==> src/rtl/serial_word_comparator.sv <==
// Collects WORD_W per-bit equality flags from the XNOR stage into a frame and
// reports whole-word equality, a saturating mismatch count and the first mismatch index.
module serial_word_comparator #(
  parameter  int WORD_W = 8,
  parameter  int ERR_W  = 4,
  localparam int IDX_W  = $clog2(WORD_W)
) (
  input  logic             clk,
  input  logic             rst_n,
  input  logic             start,
  input  logic             bit_valid,
  input  logic             bit_eq,
  output logic             ready,
  output logic             busy,
  output logic             done,
  output logic             word_eq,
  output logic [ERR_W-1:0] mismatch_cnt,
  output logic [IDX_W-1:0] first_mismatch_idx
);

  typedef enum logic [1:0] {
    IDLE    = 2'd0,
    COLLECT = 2'd1,
    DONE    = 2'd2
  } state_t;

  localparam logic [IDX_W-1:0] LAST_IDX = IDX_W'(WORD_W - 1);

  state_t           state;
  logic [IDX_W-1:0] idx;
  logic             all_eq;
  logic [ERR_W-1:0] cnt;
  logic [IDX_W-1:0] first_idx;
  logic             found;

  // Accumulator values as they would stand after consuming the current bit.
  logic             mis;
  logic             last_bit;
  logic             all_eq_nxt;
  logic [ERR_W-1:0] cnt_nxt;
  logic [IDX_W-1:0] first_nxt;
  logic             found_nxt;

  always_comb begin
    mis        = ~bit_eq;
    last_bit   = (idx == LAST_IDX);
    all_eq_nxt = all_eq & bit_eq;
    cnt_nxt    = cnt;
    if (mis && (cnt != {ERR_W{1'b1}}))
      cnt_nxt = cnt + ERR_W'(1);
    first_nxt  = (mis && !found) ? idx : first_idx;
    found_nxt  = found | mis;
  end

  always_ff @(posedge clk or negedge rst_n) begin
    if (!rst_n) begin
      state              <= IDLE;
      ready              <= 1'b1;
      busy               <= 1'b0;
      done               <= 1'b0;
      word_eq            <= 1'b0;
      mismatch_cnt       <= '0;
      first_mismatch_idx <= '0;
      idx                <= '0;
      all_eq             <= 1'b1;
      cnt                <= '0;
      first_idx          <= '0;
      found              <= 1'b0;
    end else begin
      case (state)
        IDLE: begin
          ready     <= 1'b1;
          busy      <= 1'b0;
          done      <= 1'b0;
          idx       <= '0;
          all_eq    <= 1'b1;
          cnt       <= '0;
          first_idx <= '0;
          found     <= 1'b0;
          // A bit arriving with start is dropped; the frame begins on the next valid bit.
          if (start) begin
            state <= COLLECT;
            ready <= 1'b0;
            busy  <= 1'b1;
          end
        end
        COLLECT: begin
          if (start) begin
            idx       <= '0;
            all_eq    <= 1'b1;
            cnt       <= '0;
            first_idx <= '0;
            found     <= 1'b0;
          end else if (bit_valid) begin
            all_eq    <= all_eq_nxt;
            cnt       <= cnt_nxt;
            first_idx <= first_nxt;
            found     <= found_nxt;
            if (last_bit) begin
              state              <= DONE;
              busy               <= 1'b0;
              done               <= 1'b1;
              word_eq            <= all_eq_nxt;
              mismatch_cnt       <= cnt_nxt;
              first_mismatch_idx <= first_nxt;
            end else begin
              idx <= idx + IDX_W'(1);
            end
          end
        end
        DONE: begin
          state <= IDLE;
          done  <= 1'b0;
          ready <= 1'b1;
        end
        default: begin
          state <= IDLE;
          ready <= 1'b1;
          busy  <= 1'b0;
          done  <= 1'b0;
        end
      endcase
    end
  end

endmodule

==> config.mk <==
export PLATFORM = ihp-sg13g2
export DESIGN_NAME = serial_word_comparator
export DESIGN_NICKNAME = d
export VERILOG_FILES = /design/src/rtl/serial_word_comparator.sv
export SDC_FILE = /design/constraint.sdc
export NUM_CORES = 1
export LEC_CHECK = 0
export BUFFER_PORTS_ARGS = -buffer_cell sg13g2_buf_2
export CAP_MARGIN = 20
export CORE_ASPECT_RATIO = 1.2
export CORE_MARGIN = 22
export CORE_UTILIZATION = 30
export CTS_BUF_LIST = sg13g2_buf_4 sg13g2_buf_8 sg13g2_buf_16
export DETAILED_ROUTE_END_ITERATION = 7
export SYNTH_ARGS = -nofsm -noshare
export SYNTH_HDL_FRONTEND = slang
export SYNTH_SLANG_ARGS = --single-unit
==> constraint.sdc <==
create_clock -name clk -period 1.3 [get_ports clk]
set_input_delay 0.13 -clock clk [delete_from_list [all_inputs] [get_ports clk]]
set_output_delay 0.13 -clock clk [all_outputs]
set_load 0.05 [all_outputs]
==> ihp-sg13g2_excerpts/config.mk <==
# From ihp-sg13g2/config.mk (excerpt)
# A value set with ?= is a default, which the design's own settings replace.
export DONT_USE_CELLS += \
sg13g2_lgcp_1 \
sg13g2_sighold \
sg13g2_slgcp_1 \
sg13g2_dfrbp_2
export IO_PLACER_V ?= Metal2
export IO_PLACER_H ?= Metal3
export MIN_ROUTING_LAYER    ?= Metal2
export MAX_ROUTING_LAYER    ?= Metal5
==> ihp-sg13g2_excerpts/tech.lef <==
# From ihp-sg13g2/lef/sg13g2_tech.lef (excerpt)
LAYER Metal1
  TYPE ROUTING ;
  DIRECTION HORIZONTAL ;
  PITCH 0.42 ;
  WIDTH 0.16 ;
END Metal1
LAYER Metal2
  TYPE ROUTING ;
  DIRECTION VERTICAL ;
  PITCH 0.48 ;
  WIDTH 0.20 ;
END Metal2
LAYER Metal3
  TYPE ROUTING ;
  DIRECTION HORIZONTAL ;
  PITCH 0.42 ;
  WIDTH 0.20 ;
END Metal3
LAYER Metal4
  TYPE ROUTING ;
  DIRECTION VERTICAL ;
  PITCH 0.48 ;
  WIDTH 0.20 ;
END Metal4
LAYER Metal5
  TYPE ROUTING ;
  DIRECTION HORIZONTAL ;
  PITCH 0.42 ;
  WIDTH 0.20 ;
END Metal5
# From ihp-sg13g2/lef/sg13g2_stdcell.lef (excerpt)
SITE CoreSite
  CLASS CORE ;
  SIZE 0.48 BY 3.78 ;
END CoreSite
==> ihp-sg13g2_excerpts/setRC.tcl <==
# From ihp-sg13g2/setRC.tcl (excerpt)
# kohm/um and pF/um, for estimates until the routed wires are extracted.
set_layer_rc -layer Metal2 -resistance 2.53519E-03 -capacitance 1.69121E-04
set_layer_rc -layer Metal3 -resistance 1.54329E-03 -capacitance 1.82832E-04
set_layer_rc -layer Metal4 -resistance 6.31424E-04 -capacitance 1.66454E-04
set_layer_rc -layer Metal5 -resistance 6.84051E-04 -capacitance 8.57431E-05
set_wire_rc -signal -resistance 2.07259E-03 -capacitance 1.73072E-04
set_wire_rc -clock -resistance 2.48603E-03 -capacitance 1.44812E-04
==> ihp-sg13g2_excerpts/cells.lib <==
/* Excerpt of the cell library that the flow read, with its values unchanged. Cells: for some kinds
   of gate, the type with the most total area after synthesis of run 1. It also covers part of the
   worst setup path after synthesis of run 1. Delay tables are given for some arcs of that path. Of
   an arc's conditions, only those that set its delay on the path are kept. Other cells, attributes
   and tables are omitted. */
/* ihp-sg13g2/lib/sg13g2_stdcell_typ_1p20V_25C.lib */
library (sg13g2_stdcell_typ_1p20V_25C) {
  delay_model : table_lookup;
  capacitive_load_unit (1,pf);
  leakage_power_unit : "1pW";
  time_unit : "1ns";
  voltage_unit : "1V";
  nom_temperature : 25;
  nom_voltage : 1.2;
  operating_conditions (sg13g2_stdcell_typ_1p20V_25C) {
    process : 1;
    temperature : 25;
    voltage : 1.2;
  }
  lu_table_template (TIMING_DELAY_7x7ds1) {
    variable_1 : input_net_transition;
    variable_2 : total_output_net_capacitance;
  }
  cell (sg13g2_a21oi_1) {
    area : 9.072;
    cell_leakage_power : 114.477;
    pin (Y) {
      direction : "output";
      function : "!((A1*A2)+B1)";
      max_capacitance : 0.3;
    }
    pin (A1) {
      direction : "input";
      capacitance : 0.00301392;
      rise_capacitance : 0.00298592;
      fall_capacitance : 0.00304192;
    }
    pin (A2) {
      direction : "input";
      capacitance : 0.00304949;
      rise_capacitance : 0.00309582;
      fall_capacitance : 0.00300316;
    }
    pin (B1) {
      direction : "input";
      capacitance : 0.00287829;
      rise_capacitance : 0.0029488;
      fall_capacitance : 0.00280779;
    }
  }
  cell (sg13g2_buf_8) {
    area : 23.5872;
    pin (X) {
      direction : "output";
      function : "A";
      max_capacitance : 2.4;
      timing () {
        related_pin : "A";
        timing_sense : positive_unate;
        timing_type : combinational;
        cell_rise (TIMING_DELAY_7x7ds1) {
          index_1 ("0.0186, 0.0966, 0.174, 0.3294, 0.6408, 1.263, 2.5074");
          index_2 ("0.001, 0.1872, 0.312, 0.5184, 0.864, 1.44, 2.4");
          values ( \
            "0.0558704, 0.128711, 0.172578, 0.244419, 0.365035, 0.565099, 0.898737", \
            "0.0936785, 0.167695, 0.211413, 0.283443, 0.403843, 0.604508, 0.938082", \
            "0.118276, 0.194256, 0.23788, 0.309986, 0.430223, 0.630608, 0.964049", \
            "0.153844, 0.234287, 0.277558, 0.348997, 0.468887, 0.668695, 1.00243", \
            "0.202884, 0.292883, 0.335451, 0.406911, 0.526009, 0.725633, 1.05896", \
            "0.269509, 0.377137, 0.419155, 0.489546, 0.608051, 0.806617, 1.13888", \
            "0.359444, 0.487487, 0.536873, 0.606497, 0.725066, 0.923544, 1.25452" \
          );
        }
      }
    }
    pin (A) {
      direction : "input";
      capacitance : 0.00856578;
      rise_capacitance : 0.00870885;
      fall_capacitance : 0.00842272;
    }
  }
  cell (sg13g2_dfrbpq_1) {
    area : 48.9888;
    cell_leakage_power : 510.516;
    pin (Q) {
      direction : "output";
      function : "IQ";
      max_capacitance : 0.3;
    }
    pin (CLK) {
      direction : "input";
      capacitance : 0.00276968;
      rise_capacitance : 0.00296935;
      fall_capacitance : 0.00253673;
    }
    pin (D) {
      direction : "input";
      capacitance : 0.00141962;
      rise_capacitance : 0.00140953;
      fall_capacitance : 0.00142972;
    }
    pin (RESET_B) {
      direction : "input";
      capacitance : 0.00508666;
      rise_capacitance : 0.00509659;
      fall_capacitance : 0.00507838;
    }
    ff (IQ,IQN) {
      clear : "RESET_B'";
      clocked_on : "CLK";
      next_state : "D";
    }
  }
  cell (sg13g2_mux2_1) {
    area : 18.144;
    cell_leakage_power : 246.339;
    pin (X) {
      direction : "output";
      function : "(!S*A0)+(S*A1)";
      max_capacitance : 0.3;
      timing () {
        related_pin : "S";
        timing_sense : negative_unate;
        timing_type : combinational;
        when : "(A0 * !A1)";
        cell_fall (TIMING_DELAY_7x7ds1) {
          index_1 ("0.0186, 0.0966, 0.174, 0.3294, 0.6408, 1.263, 2.5074");
          index_2 ("0.001, 0.0234, 0.039, 0.0648, 0.108, 0.18, 0.3");
          values ( \
            "0.138607, 0.204684, 0.240811, 0.299048, 0.395457, 0.555442, 0.821987", \
            "0.171992, 0.237997, 0.274246, 0.332492, 0.428918, 0.58914, 0.855724", \
            "0.193266, 0.259153, 0.295551, 0.353757, 0.450214, 0.610351, 0.876965", \
            "0.223782, 0.289763, 0.326061, 0.384371, 0.480781, 0.640974, 0.90745", \
            "0.268417, 0.334422, 0.370815, 0.429111, 0.525507, 0.685743, 0.952196", \
            "0.330238, 0.396961, 0.433315, 0.491585, 0.588106, 0.748273, 1.01484", \
            "0.412935, 0.481315, 0.517845, 0.576458, 0.672935, 0.833431, 1.0999" \
          );
        }
      }
    }
    pin (A0) {
      direction : "input";
      capacitance : 0.00278055;
      rise_capacitance : 0.00282301;
      fall_capacitance : 0.00273808;
    }
    pin (A1) {
      direction : "input";
      capacitance : 0.00288461;
      rise_capacitance : 0.0029269;
      fall_capacitance : 0.00284232;
    }
    pin (S) {
      direction : "input";
      capacitance : 0.00505031;
      rise_capacitance : 0.00509659;
      fall_capacitance : 0.00500403;
    }
  }
  cell (sg13g2_nor2_1) {
    area : 7.2576;
    cell_leakage_power : 82.9235;
    pin (Y) {
      direction : "output";
      function : "!(A+B)";
      max_capacitance : 0.3;
    }
    pin (A) {
      direction : "input";
      capacitance : 0.00304068;
      rise_capacitance : 0.00301218;
      fall_capacitance : 0.00306918;
    }
    pin (B) {
      direction : "input";
      capacitance : 0.00291906;
      rise_capacitance : 0.00299277;
      fall_capacitance : 0.00284534;
    }
  }
  cell (sg13g2_nor4_2) {
    area : 21.7728;
    pin (Y) {
      direction : "output";
      function : "!(A+B+C+D)";
      max_capacitance : 0.6;
      timing () {
        related_pin : "C";
        timing_sense : negative_unate;
        timing_type : combinational;
        cell_rise (TIMING_DELAY_7x7ds1) {
          index_1 ("0.0186, 0.0966, 0.174, 0.3294, 0.6408, 1.263, 2.5074");
          index_2 ("0.001, 0.0468, 0.078, 0.1296, 0.216, 0.36, 0.6");
          values ( \
            "0.0914896, 0.366506, 0.550948, 0.855455, 1.36546, 2.2153, 3.6316", \
            "0.115165, 0.392629, 0.577629, 0.883228, 1.39341, 2.24354, 3.6603", \
            "0.13108, 0.416917, 0.602156, 0.908036, 1.41844, 2.26848, 3.6865", \
            "0.153907, 0.466131, 0.653109, 0.959166, 1.47017, 2.32141, 3.73868", \
            "0.184139, 0.555214, 0.753106, 1.06475, 1.57717, 2.42881, 3.84633", \
            "0.230443, 0.693614, 0.92144, 1.25852, 1.78741, 2.64101, 4.05772", \
            "0.308915, 0.898428, 1.17894, 1.57503, 2.16212, 3.05847, 4.48963" \
          );
        }
      }
    }
    pin (A) {
      direction : "input";
      capacitance : 0.00575888;
      rise_capacitance : 0.00569235;
      fall_capacitance : 0.0058254;
    }
    pin (B) {
      direction : "input";
      capacitance : 0.00571716;
      rise_capacitance : 0.00569981;
      fall_capacitance : 0.0057345;
    }
    pin (C) {
      direction : "input";
      capacitance : 0.00567206;
      rise_capacitance : 0.00570015;
      fall_capacitance : 0.00564397;
    }
    pin (D) {
      direction : "input";
      capacitance : 0.00553397;
      rise_capacitance : 0.00571868;
      fall_capacitance : 0.00534926;
    }
  }
  cell (sg13g2_o21ai_1) {
    area : 9.072;
    cell_leakage_power : 126.64;
    pin (Y) {
      direction : "output";
      function : "!((A1+A2)*B1)";
      max_capacitance : 0.3;
    }
    pin (A1) {
      direction : "input";
      capacitance : 0.00337155;
      rise_capacitance : 0.00346418;
      fall_capacitance : 0.00327892;
    }
    pin (A2) {
      direction : "input";
      capacitance : 0.0033406;
      rise_capacitance : 0.00352754;
      fall_capacitance : 0.00315366;
    }
    pin (B1) {
      direction : "input";
      capacitance : 0.00320963;
      rise_capacitance : 0.00329962;
      fall_capacitance : 0.00311964;
    }
  }
}
# Use of the excerpt's cells after synthesis of run 1

Instances and area:

| cell             | count | area (sq um) |
|---|---|---|
| dfrbpq_1         | 25    | 1224.7 |
| a21oi_1          | 21    | 190.5 |
| mux2_1           | 6     | 108.9 |
| nor2_1           | 15    | 108.9 |
| o21ai_1          | 9     | 81.6 |
| buf_8            | 1     | 23.6 |
| nor4_2           | 1     | 21.8 |
| other types (18) | 46    | 448.2 |
| all cells        | 124   | 2208.1 |

# Worst setup path after synthesis of run 1, arc by arc

Ideal clock, no wire load.

Kind: register -> register
Clock arrival at the launching flip-flop: 0.0000 ns

Arcs:

| cell     | arc    | edge in and out | input transition (ns) | fanout | load (pF) | cell delay (ns) |
|---|---|---|---|---|---|---|
| dfrbpq_1 | CLK->Q | rise->fall      | 0.0000                | 1      | 0.0168    | 0.1839 |
| buf_16   | A->X   | fall->fall      | 0.0597                | 10     | 0.0276    | 0.0874 |
| nand2b_2 | A_N->Y | fall->fall      | 0.0226                | 4      | 0.0170    | 0.1224 |
| nor4_2   | C->Y   | fall->rise      | 0.0725                | 2      | 0.0138    | 0.1852 |
| buf_8    | A->X   | rise->rise      | 0.1818                | 10     | 0.0397    | 0.1359 |
| mux2_1   | S->X   | rise->fall      | 0.0401                | 1      | 0.0014    | 0.1491 |

Arrival time: 0.8639 ns
Data required time: 1.1766 ns
Path slack: 0.3128 ns

==> results of run 1 <==
[final timing paths]
kind / startpoint / slack, ns / cells past startpoint / endpoint
setup reg to reg: idx[1] / 0.23 / 4 / mismatch_cnt[2]
hold / removal: rst_n / 0.15 / 1 / idx[0]
max in group asynchronous: rst_n / 0.86 / 2 / mismatch_cnt[2]
min in group clk: start / 0.18 / 2 / state[1]
setup / recovery: idx[1] / 0.23 / 4 / mismatch_cnt[2]
hold reg to reg: mismatch_cnt[3] / 0.30 / 2 / mismatch_cnt[3]
[sequential cells by signal, summed over array words and instances (netlist names)]
signal and cells:
word_eq 1, ready 1, done 1, idx 3, first_mismatch_idx 3, found 1, first_idx 3, cnt 4
busy 1, all_eq 1, mismatch_cnt 4, state 2
[layout make-up]
cell class | count | area (um^2)
multi-input cells | 83 | 826
clock inverters | 3 | 16.3
repair buffers | 24 | 218
clock buffers | 5 | 72.6
inverters | 12 | 65.3
flip-flops and latches | 25 | 1220
fillers | 474 | 4630
[cell families after synthesis]
logic type / count (synthesis) / share of synthesized area, %
AO/OA/AOI/OAI: 32 / 13.6
buffers and inverters: 16 / 7.15
flip-flops: 25 / 55.5
multiplexers: 7 / 5.83
AND/OR/NAND/NOR: 44 / 18.0
[per-layer routing]
layer,share of wire [%],vias to the layer above,routed length [um]
Metal1,-,497,-
Metal2,57,397,2050
Metal3,41,17,1480
Metal4,1.3,0,48
Metal5,0,-,0
[stage by stage]
stage               area (um^2)  power, mW  util, %  worst slack, ns
floorplan                  2210       1.20        -            0.313
global placement           2330       1.25     33.1            0.274
detailed placement         2330       1.25     33.1            0.218
CTS                        2420       1.56     34.3            0.203
global route               2420       1.60     34.3            0.134
finish                     2420       1.54     34.3            0.228
[synth_stat cells, drive strengths merged]
cell type / instances
dfrbpq: 25
a21oi: 21
nor2: 16
inv: 12
o21ai: 9
mux2: 7
nand3: 7
nand2: 6
nand2b: 6
buf: 4
and2: 2
nor2b: 2
a21o: 1
a221oi: 1
and3: 1
nand3b: 1
nand4: 1
nor3: 1
nor4: 1
[power groups by stage]
stage / sequential [mW] / clock [mW] / combinational [mW]
2_1_floorplan: 1.13 / 0 / 0.0636
3_3_place_gp: 1.11 / 0 / 0.141
3_5_place_dp: 1.11 / 0 / 0.143
4_1_cts: 1.10 / 0.317 / 0.144
5_1_grt: 1.10 / 0.344 / 0.156
6_report: 1.10 / 0.308 / 0.141
==> impl_metrics.tcl, run 1 <==
set metrics [dict create \
    htree_levels 2 \
    synthToLayoutAreaGrowth_pct 9.70 \
    crit_path_max_fanout 7 \
    dp.cells 144 \
    clk_pin_slew_ns 0.05 \
    clkSinkCount 25 \
    dieHeight_um 138 \
    syn-cell-area_um2 2210 \
    first_iter_violations 38 \
    p_switching_mw 0.274 \
    hold_viol_final 0 \
    drv_fanout 0 \
    core_area_um2 7050 \
    drc 0 \
    drv_slew 0 \
    stdcell_count 152 \
    ctsHoldBuffers 0 \
    slowest_stage "nor4_2" \
    fp-row-count 24 \
    layout_commonest_cell "dfrbpq_1" \
    track_usage_pct 3.22 \
    vias 911 \
    synth_cell_types 25 \
    die_w_um 122 \
    critical_path.top_delay_family "simple AND/OR/NAND/NOR gates" \
    metal2_usage_pct 8.49 \
    antenna_found_initial 0 \
    powerDensity_nw_per_um2 638 \
    n_antenna_cell 0 \
    grt.metal3_usage_pct 4.75 \
    syn_nets 129 \
    critPathLaunchType "flip-flop" \
    gp_congestion 0.488 \
    metal4_usage_pct 0 \
    grt_pass1_wl_um 5800 \
    synthTopCellsByArea "dfrbpq_1, a21oi_1, nor2_1" \
    setup_viol 0 \
    p_clk_share_pct 19.9 \
    cp.required_ns 1.38 \
    root_buffer "buf_4" \
    min_period_ns 1.07 \
    crit_buf_inv 1 \
    wl_um 3580 \
    end_kind "flip-flop" \
    vias_per_cell 5.99 \
    status "finished clean" \
    cts_resized 0 \
    first_pass_iters 4 \
    cts_tree "built" \
    finalSetupTns_ns 0 \
    fmax_mhz 932 \
    initial_core_util_pct 31.3 \
    synth_top_area_share_pct 55.5 \
    ys_ff_latch 25 \
    p_leak_nw 297 \
    p_sw_share_pct 17.7 \
    wl_per_cell_um 23.6 \
    cpPeakStageDelay_ns 0.26 \
    maxSlewHeadroom_pct 88.7 \
    drive_above_1_share_pct 17.1 \
    clk_latency_ns 0.20 \
    grt.busiest_layer "Metal2" \
    grt_overflow 0 \
    ys_seq_area_share_pct 55.5 \
    rsz0062_at_grt "no" \
    synthesis.instances 124 \
    critical_path_class "flip-flop to flip-flop" \
    nets 156 \
    clk_path_buf_depth 2 \
    hold_class "input port to async pin" \
    dpl.hpwl_um 2880 \
    grt_pass1_vias 918 \
    synth_top_area_cell "dfrbpq_1" \
    post-route-period-util_pct 82.5 \
    dieArea_um2 16900 \
    p_int_mw 1.27 \
    cts_setup_buffers 0 \
    ys_warn_count 1 \
    cts_made_buffers 5 \
    ir_drop_mv 2.43 \
    ant_nets 0 \
    worst_pin_slew_ns 0.285 \
    portBuffers 15 \
    path_cells "nand3_1 -> nor4_2 -> buf_8 -> mux2_1" \
    synth_area_per_cell_um2 17.8 \
    maxCapViolCount 0 \
    tap_cells 0 \
    ios 16 \
    arrival_ns 1.15 \
    pwr-share-comb_pct 9.1 \
    final_cell_mix "dfrbpq_1, a21oi_1, inv_1, nor2_1, buf_2" \
    whs_ns 0.153 \
    clock_skew_ns 0.00561 \
    seqPwrFrac_pct 70.9 \
    grt_max_degree 9 \
]
Note: power is estimated with default switching activity, not from simulation.
==> inputs of run 2 (changes only) <==
ABC_AREA = 1   (was not set)
clock period = 1 ns   (was 1.3 ns; I/O delays follow)
==> impl_metrics.tcl, run 2 <==
set metrics [dict create \
    status "finished clean" \
    track_usage_pct 3.09 \
    wl_per_cell_um 21.4 \
    ys_ff_latch 25 \
    wl_um 3310 \
    htree_levels 2 \
    nets 159 \
    endpoint "first_mismatch_idx[0]" \
    syn-cell-area_um2 2100 \
    startpoint "state[1]" \
    dpl.hpwl_um 2560 \
    reg2reg_from "state[1]" \
    critical_path_class "flip-flop to flip-flop" \
    cp.required_ns 1.07 \
    ant_nets 0 \
    critPathLaunchType "flip-flop" \
    worst_pin_slew_ns 0.261 \
    drv_fanout 0 \
    ys_seq_area_share_pct 58.2 \
    vias 865 \
    wl_metal4_um 49 \
    fillCellCount 473 \
    clk_latency_ns 0.20 \
    p_leak_nw 290 \
    fmax_mhz 1100 \
    cts_made_buffers 5 \
    grt_overflow 0 \
    arrival_ns 0.98 \
    hold_depth 3 \
    synth_top_area_cell "dfrbpq_1" \
    min_period_ns 0.911 \
    wl_metal3_um 1580 \
    cts_tree "built" \
    end_kind "flip-flop" \
    ctsHoldBuffers 0 \
    power_mw 2.60 \
    grt_max_degree 9 \
    grt_pass1_wl_um 5410 \
    n_antenna_cell 0 \
    r2r_slack_ns 0.09 \
    stdcell_count 155 \
    dieHeight_um 136 \
    synthTopCellsByArea "dfrbpq_1, nand2_1, a21oi_1" \
    drv_slew 0 \
    first_iter_violations 18 \
    hold_viol_final 0 \
    ir_drop_mv 4.27 \
    dieArea_um2 16400 \
    maxSlewHeadroom_pct 89.6 \
    rsz0062_at_grt "no" \
    drive_above_1_share_pct 29.7 \
    antenna_found_initial 0 \
    drc 0 \
    initial_core_util_pct 30.4 \
    r2r-end "first_mismatch_idx[0]" \
    clk_path_buf_depth 2 \
    vias_per_cell 5.58 \
    ios 16 \
    dp.cells 145 \
    layout_commonest_cell "dfrbpq_1" \
    synthesis.instances 126 \
    fp-row-count 24 \
    first_pass_iters 5 \
    drt-metal2-wl_um 1680 \
    hold_class "input port to flip-flop" \
    crit_path_max_fanout 8 \
    finish.utilization_pct 34.3 \
    clock_skew_ns 0.00634 \
    die_w_um 120 \
    maxCapViolCount 0 \
    final_cell_mix "dfrbpq_1, nand2_1, buf_2" \
    gp_congestion 0.497 \
    finalSetupTns_ns 0 \
    powerDensity_nw_per_um2 1090 \
    ys.flop_type "dfrbpq_1" \
    synth_cell_types 19 \
    synthToLayoutAreaGrowth_pct 12.8 \
    synth_area_per_cell_um2 16.7 \
    clk_pin_slew_ns 0.04 \
    grt_pass1_vias 928 \
    core_area_um2 6920 \
    reg_top3 "cnt: 4 flops, mismatch_cnt: 4 flops" \
    setup_viol 0 \
    reg2regPathDepth 8 \
    post-route-period-util_pct 91.1 \
    portBuffers 15 \
    synth_top_area_share_pct 58.2 \
    synth_most_common_cell "dfrbpq_1" \
    syn_nets 131 \
    netlist_top_cells_count "dfrbpq_1, nand2_1, inv_1" \
    ys_warn_count 1 \
    tap_cells 0 \
    clkSinkCount 25 \
    root_buffer "buf_4" \
]
[run 2: changes by cell type in the layout (fill, tap and decap cells not counted), sizes merged, moves of 2 or more]
cell	previous run	this run
a21oi	21	13
inv	15	18
nand2b	6	3
and2	2	0
buf	29	27
mux2	7	0
nand2	6	29
[run 2: logic make-up after synthesis]
family / Yosys count / share of synthesized area [%]
AND/OR/NAND/NOR: 61 / 25.1
buffers and inverters: 16 / 5.43
AO/OA/AOI/OAI: 24 / 11.3
flip-flops: 25 / 58.2
[run 2: metrics by stage]
stage          area [um^2]  hold WS (ns)  setup slack [ns]
6_report              2370         0.105            0.0887
5_1_grt               2370         0.102            0.0156
4_1_cts               2350        0.0970            0.0363
3_5_place_dp          2260         0.281            0.0485
3_3_place_gp          2260         0.282            0.0694
2_1_floorplan         2100         0.197             0.153
[run 2: worst min path at each step]
stage	startpoint	endpoint	slack (ns)
3_5_place_dp	word_eq	word_eq	0.28
5_1_grt	bit_eq	word_eq	0.10
4_1_cts	bit_eq	word_eq	0.1
6_report	bit_eq	word_eq	0.11
2_1_floorplan	rst_n	all_eq	0.20
3_3_place_gp	busy	busy	0.28
[run 2: what timing repair did]
action | 4_1_cts | 5_1_grt
setup endpoints to repair | 0 | 7
setup buffers | 0 | 2
gates resized for setup | 0 | 2
hold endpoints to repair | 0 | 0
[run 2: final cells by class]
class                           instances  area, um^2  area share, %
Multi-Input combinational cell         85         769           32.4
Clock buffer                            5        72.6           3.06
Timing Repair Buffer                   22         198           8.33
Sequential cell                        25        1230           51.7
Inverter                               15        90.7           3.82
Clock inverter                          3        16.3          0.688
[run 2: routing by layer]
metal / up-vias / part of all wire [%] / GRT usage, %
Metal5: - / 0 / 0
Metal4: 0 / 1.5 / 0
Metal3: 8 / 48 / 5.38
Metal2: 378 / 51 / 7.20
Metal1: 479 / - / -
[run 2: critical path, stage by stage, from the launching register on]
cell	delay, ns
dfrbpq_2	0.21
inv_4	0.03
nand2_2	0.08
inv_2	0.04
nand2_2	0.09
nor2_2	0.08
buf_2	0.14
nor2_1	0.05
a21oi_1	0.06
[run 2: power by group]
part	switching [mW]	internal, mW
registers	0.0643	1.60
clock network	0.217	0.194
logic	0.358	0.164
total	0.639	1.96
==> inputs of run 3 (changes only) <==
ABC_AREA = not set   (was 1)
==> impl_metrics.tcl, run 3 (synthesized netlist as in run 1, its figures left out) <==
set metrics [dict create \
    rsz0062_at_grt "yes" \
    fin_area_um2 2540 \
    clk_path_buf_depth 2 \
    root_buffer "buf_4" \
    first_iter_violations 34 \
    nets 167 \
    antenna_found_initial 0 \
    reg_top3 "cnt: 4 flops, mismatch_cnt: 4 flops" \
    portBuffers 15 \
    slowest_stage "dfrbpq_2" \
    grt_pass1_wl_um 5810 \
    gp_congestion 0.490 \
    ios 16 \
    maxSlewHeadroom_pct 88.9 \
    cts_made_buffers 5 \
    vias_per_cell 5.78 \
    wl_um 3710 \
    setup_ws_ns 0.0158 \
    critical_path.top_delay_family "compound AO/OA/AOI/OAI gates" \
    synthToLayoutAreaGrowth_pct 15.1 \
    p_leak_nw 289 \
    drive_above_1_share_pct 20.2 \
    layout_commonest_cell "dfrbpq_1" \
    post_dp_cell_area_um2 2380 \
    htree_levels 2 \
    min_period_ns 0.984 \
    dpl.hpwl_um 2830 \
    hold_viol_final 0 \
    fmax_mhz 1020 \
    cp.required_ns 1.06 \
    status "finished clean" \
    core_area_um2 7050 \
    drv_fanout 0 \
    ant_nets 0 \
    dieHeight_um 138 \
    cts_tree "built" \
    post-route-period-util_pct 98.4 \
    powerDensity_nw_per_um2 800 \
    worst_pin_slew_ns 0.277 \
    tap_cells 0 \
    ctsHoldBuffers 0 \
    ir_drop_mv 6.68 \
    n_antenna_cell 0 \
    die_w_um 122 \
    critPathLaunchType "flip-flop" \
    vias 942 \
    drc 0 \
    dieArea_um2 16900 \
    path_cells "nand2b_2 -> buf_8 -> nor3_2 -> a221oi_1 -> o21ai_1" \
    fp-row-count 24 \
    critical_path_class "flip-flop to flip-flop" \
    end_kind "flip-flop" \
    clkSinkCount 25 \
    hold_class "input port to flip-flop" \
    cpPeakStageDelay_ns 0.20 \
    first_pass_iters 4 \
    clk_pin_slew_ns 0.05 \
    grt_max_degree 9 \
    final_cell_mix "dfrbpq_1, a21oi_1, buf_2, buf_1" \
    grt_overflow 0 \
    crit_path_max_fanout 3 \
    place_ws_ns 0.0150 \
    initial_core_util_pct 31.3 \
    drv_slew 0 \
    maxCapViolCount 0 \
    setup_viol 0 \
    wl_per_cell_um 22.7 \
    clock_skew_ns 0.00790 \
    crit_buf_inv 1 \
    track_usage_pct 3.22 \
    arrival_ns 1.05 \
    clk_latency_ns 0.20 \
    grt_pass1_vias 956 \
]
run 3: cell count changes in the layout (fill, tap and decap cells not counted), moves of 6 or more:
cell,previous run,this run
a21oi_1,10,19
mux2_1,0,6
nor2_2,9,1
nand2_1,23,6
nand2_2,6,0
nor2_1,8,15
buf_1,4,16
run 3: worst min-delay path: cells and delay by family:
| kind | cells | cell delay, ns |
|---|---|---|
| AO/OA/AOI/OAI | 1 | 0.05 |
| buffers and inverters | 1 | 0.09 |
| AND/OR/NAND/NOR | 1 | 0.04 |
run 3: final cells by class:
cell class / instances / area, um^2
clock buffer: 5 / 72.6
clock inverter: 3 / 16.3
fill: 476 / 4510
inverter: 12 / 65.3
multi-input combinational: 83 / 836
sequential: 25 / 1230
timing repair buffer: 35 / 323
run 3: repair_timing:
action / CTS / global route
setup buffers: 0 / 3
pin swaps: 0 / 5
endpoints found under the setup margin: 1 / 9
gates resized for setup: 1 / 8
run 3: layer usage:
| metal | vias to the layer above | GRT usage, % | wire [um] |
|---|---|---|---|
| Metal1 | 515 | - | - |
| Metal2 | 413 | 7.89 | 2000 |
| Metal3 | 14 | 5.25 | 1630 |
| Metal4 | 0 | 0 | 81 |
| Metal5 | - | 0 | 0 |
run 3: path summary, 6_finish.rpt:
| kind | from | end | slack [ns] | cells past startpoint |
|---|---|---|---|---|
| worst max-delay path | state[1] | first_idx[2] | 0.02 | 5 |
| worst min-delay path | start | state[0] | 0.12 | 3 |
| worst max register to register | state[1] | first_idx[2] | 0.02 | 5 |
| worst min register to register | mismatch_cnt[3] | mismatch_cnt[3] | 0.31 | 2 |
| max in group asynchronous | rst_n | done | 0.55 | 2 |
| min in group asynchronous | rst_n | state[1] | 0.15 | 1 |
run 3: per-stage QoR:
| stage | TNS [ns] | std cells | power (mW) | util (%) | hold WS [ns] |
|---|---|---|---|---|---|
| 2_1_floorplan | 0 | 124 | 1.56 | - | 0.197 |
| 3_3_place_gp | 0 | 152 | 1.63 | 33.8 | 0.284 |
| 3_5_place_dp | 0 | 152 | 1.63 | 33.8 | 0.295 |
| 4_1_cts | 0 | 160 | 2.04 | 35.1 | 0.115 |
| 5_1_grt | -0.235 | 163 | 2.10 | 36.0 | 0.117 |
| 6_report | 0 | 163 | 2.03 | 36.0 | 0.122 |
run 3: where the power goes:
part | switching (mW) | internal [mW]
registers | 0.0184 | 1.40
logic | 0.136 | 0.0655
clock network | 0.216 | 0.194
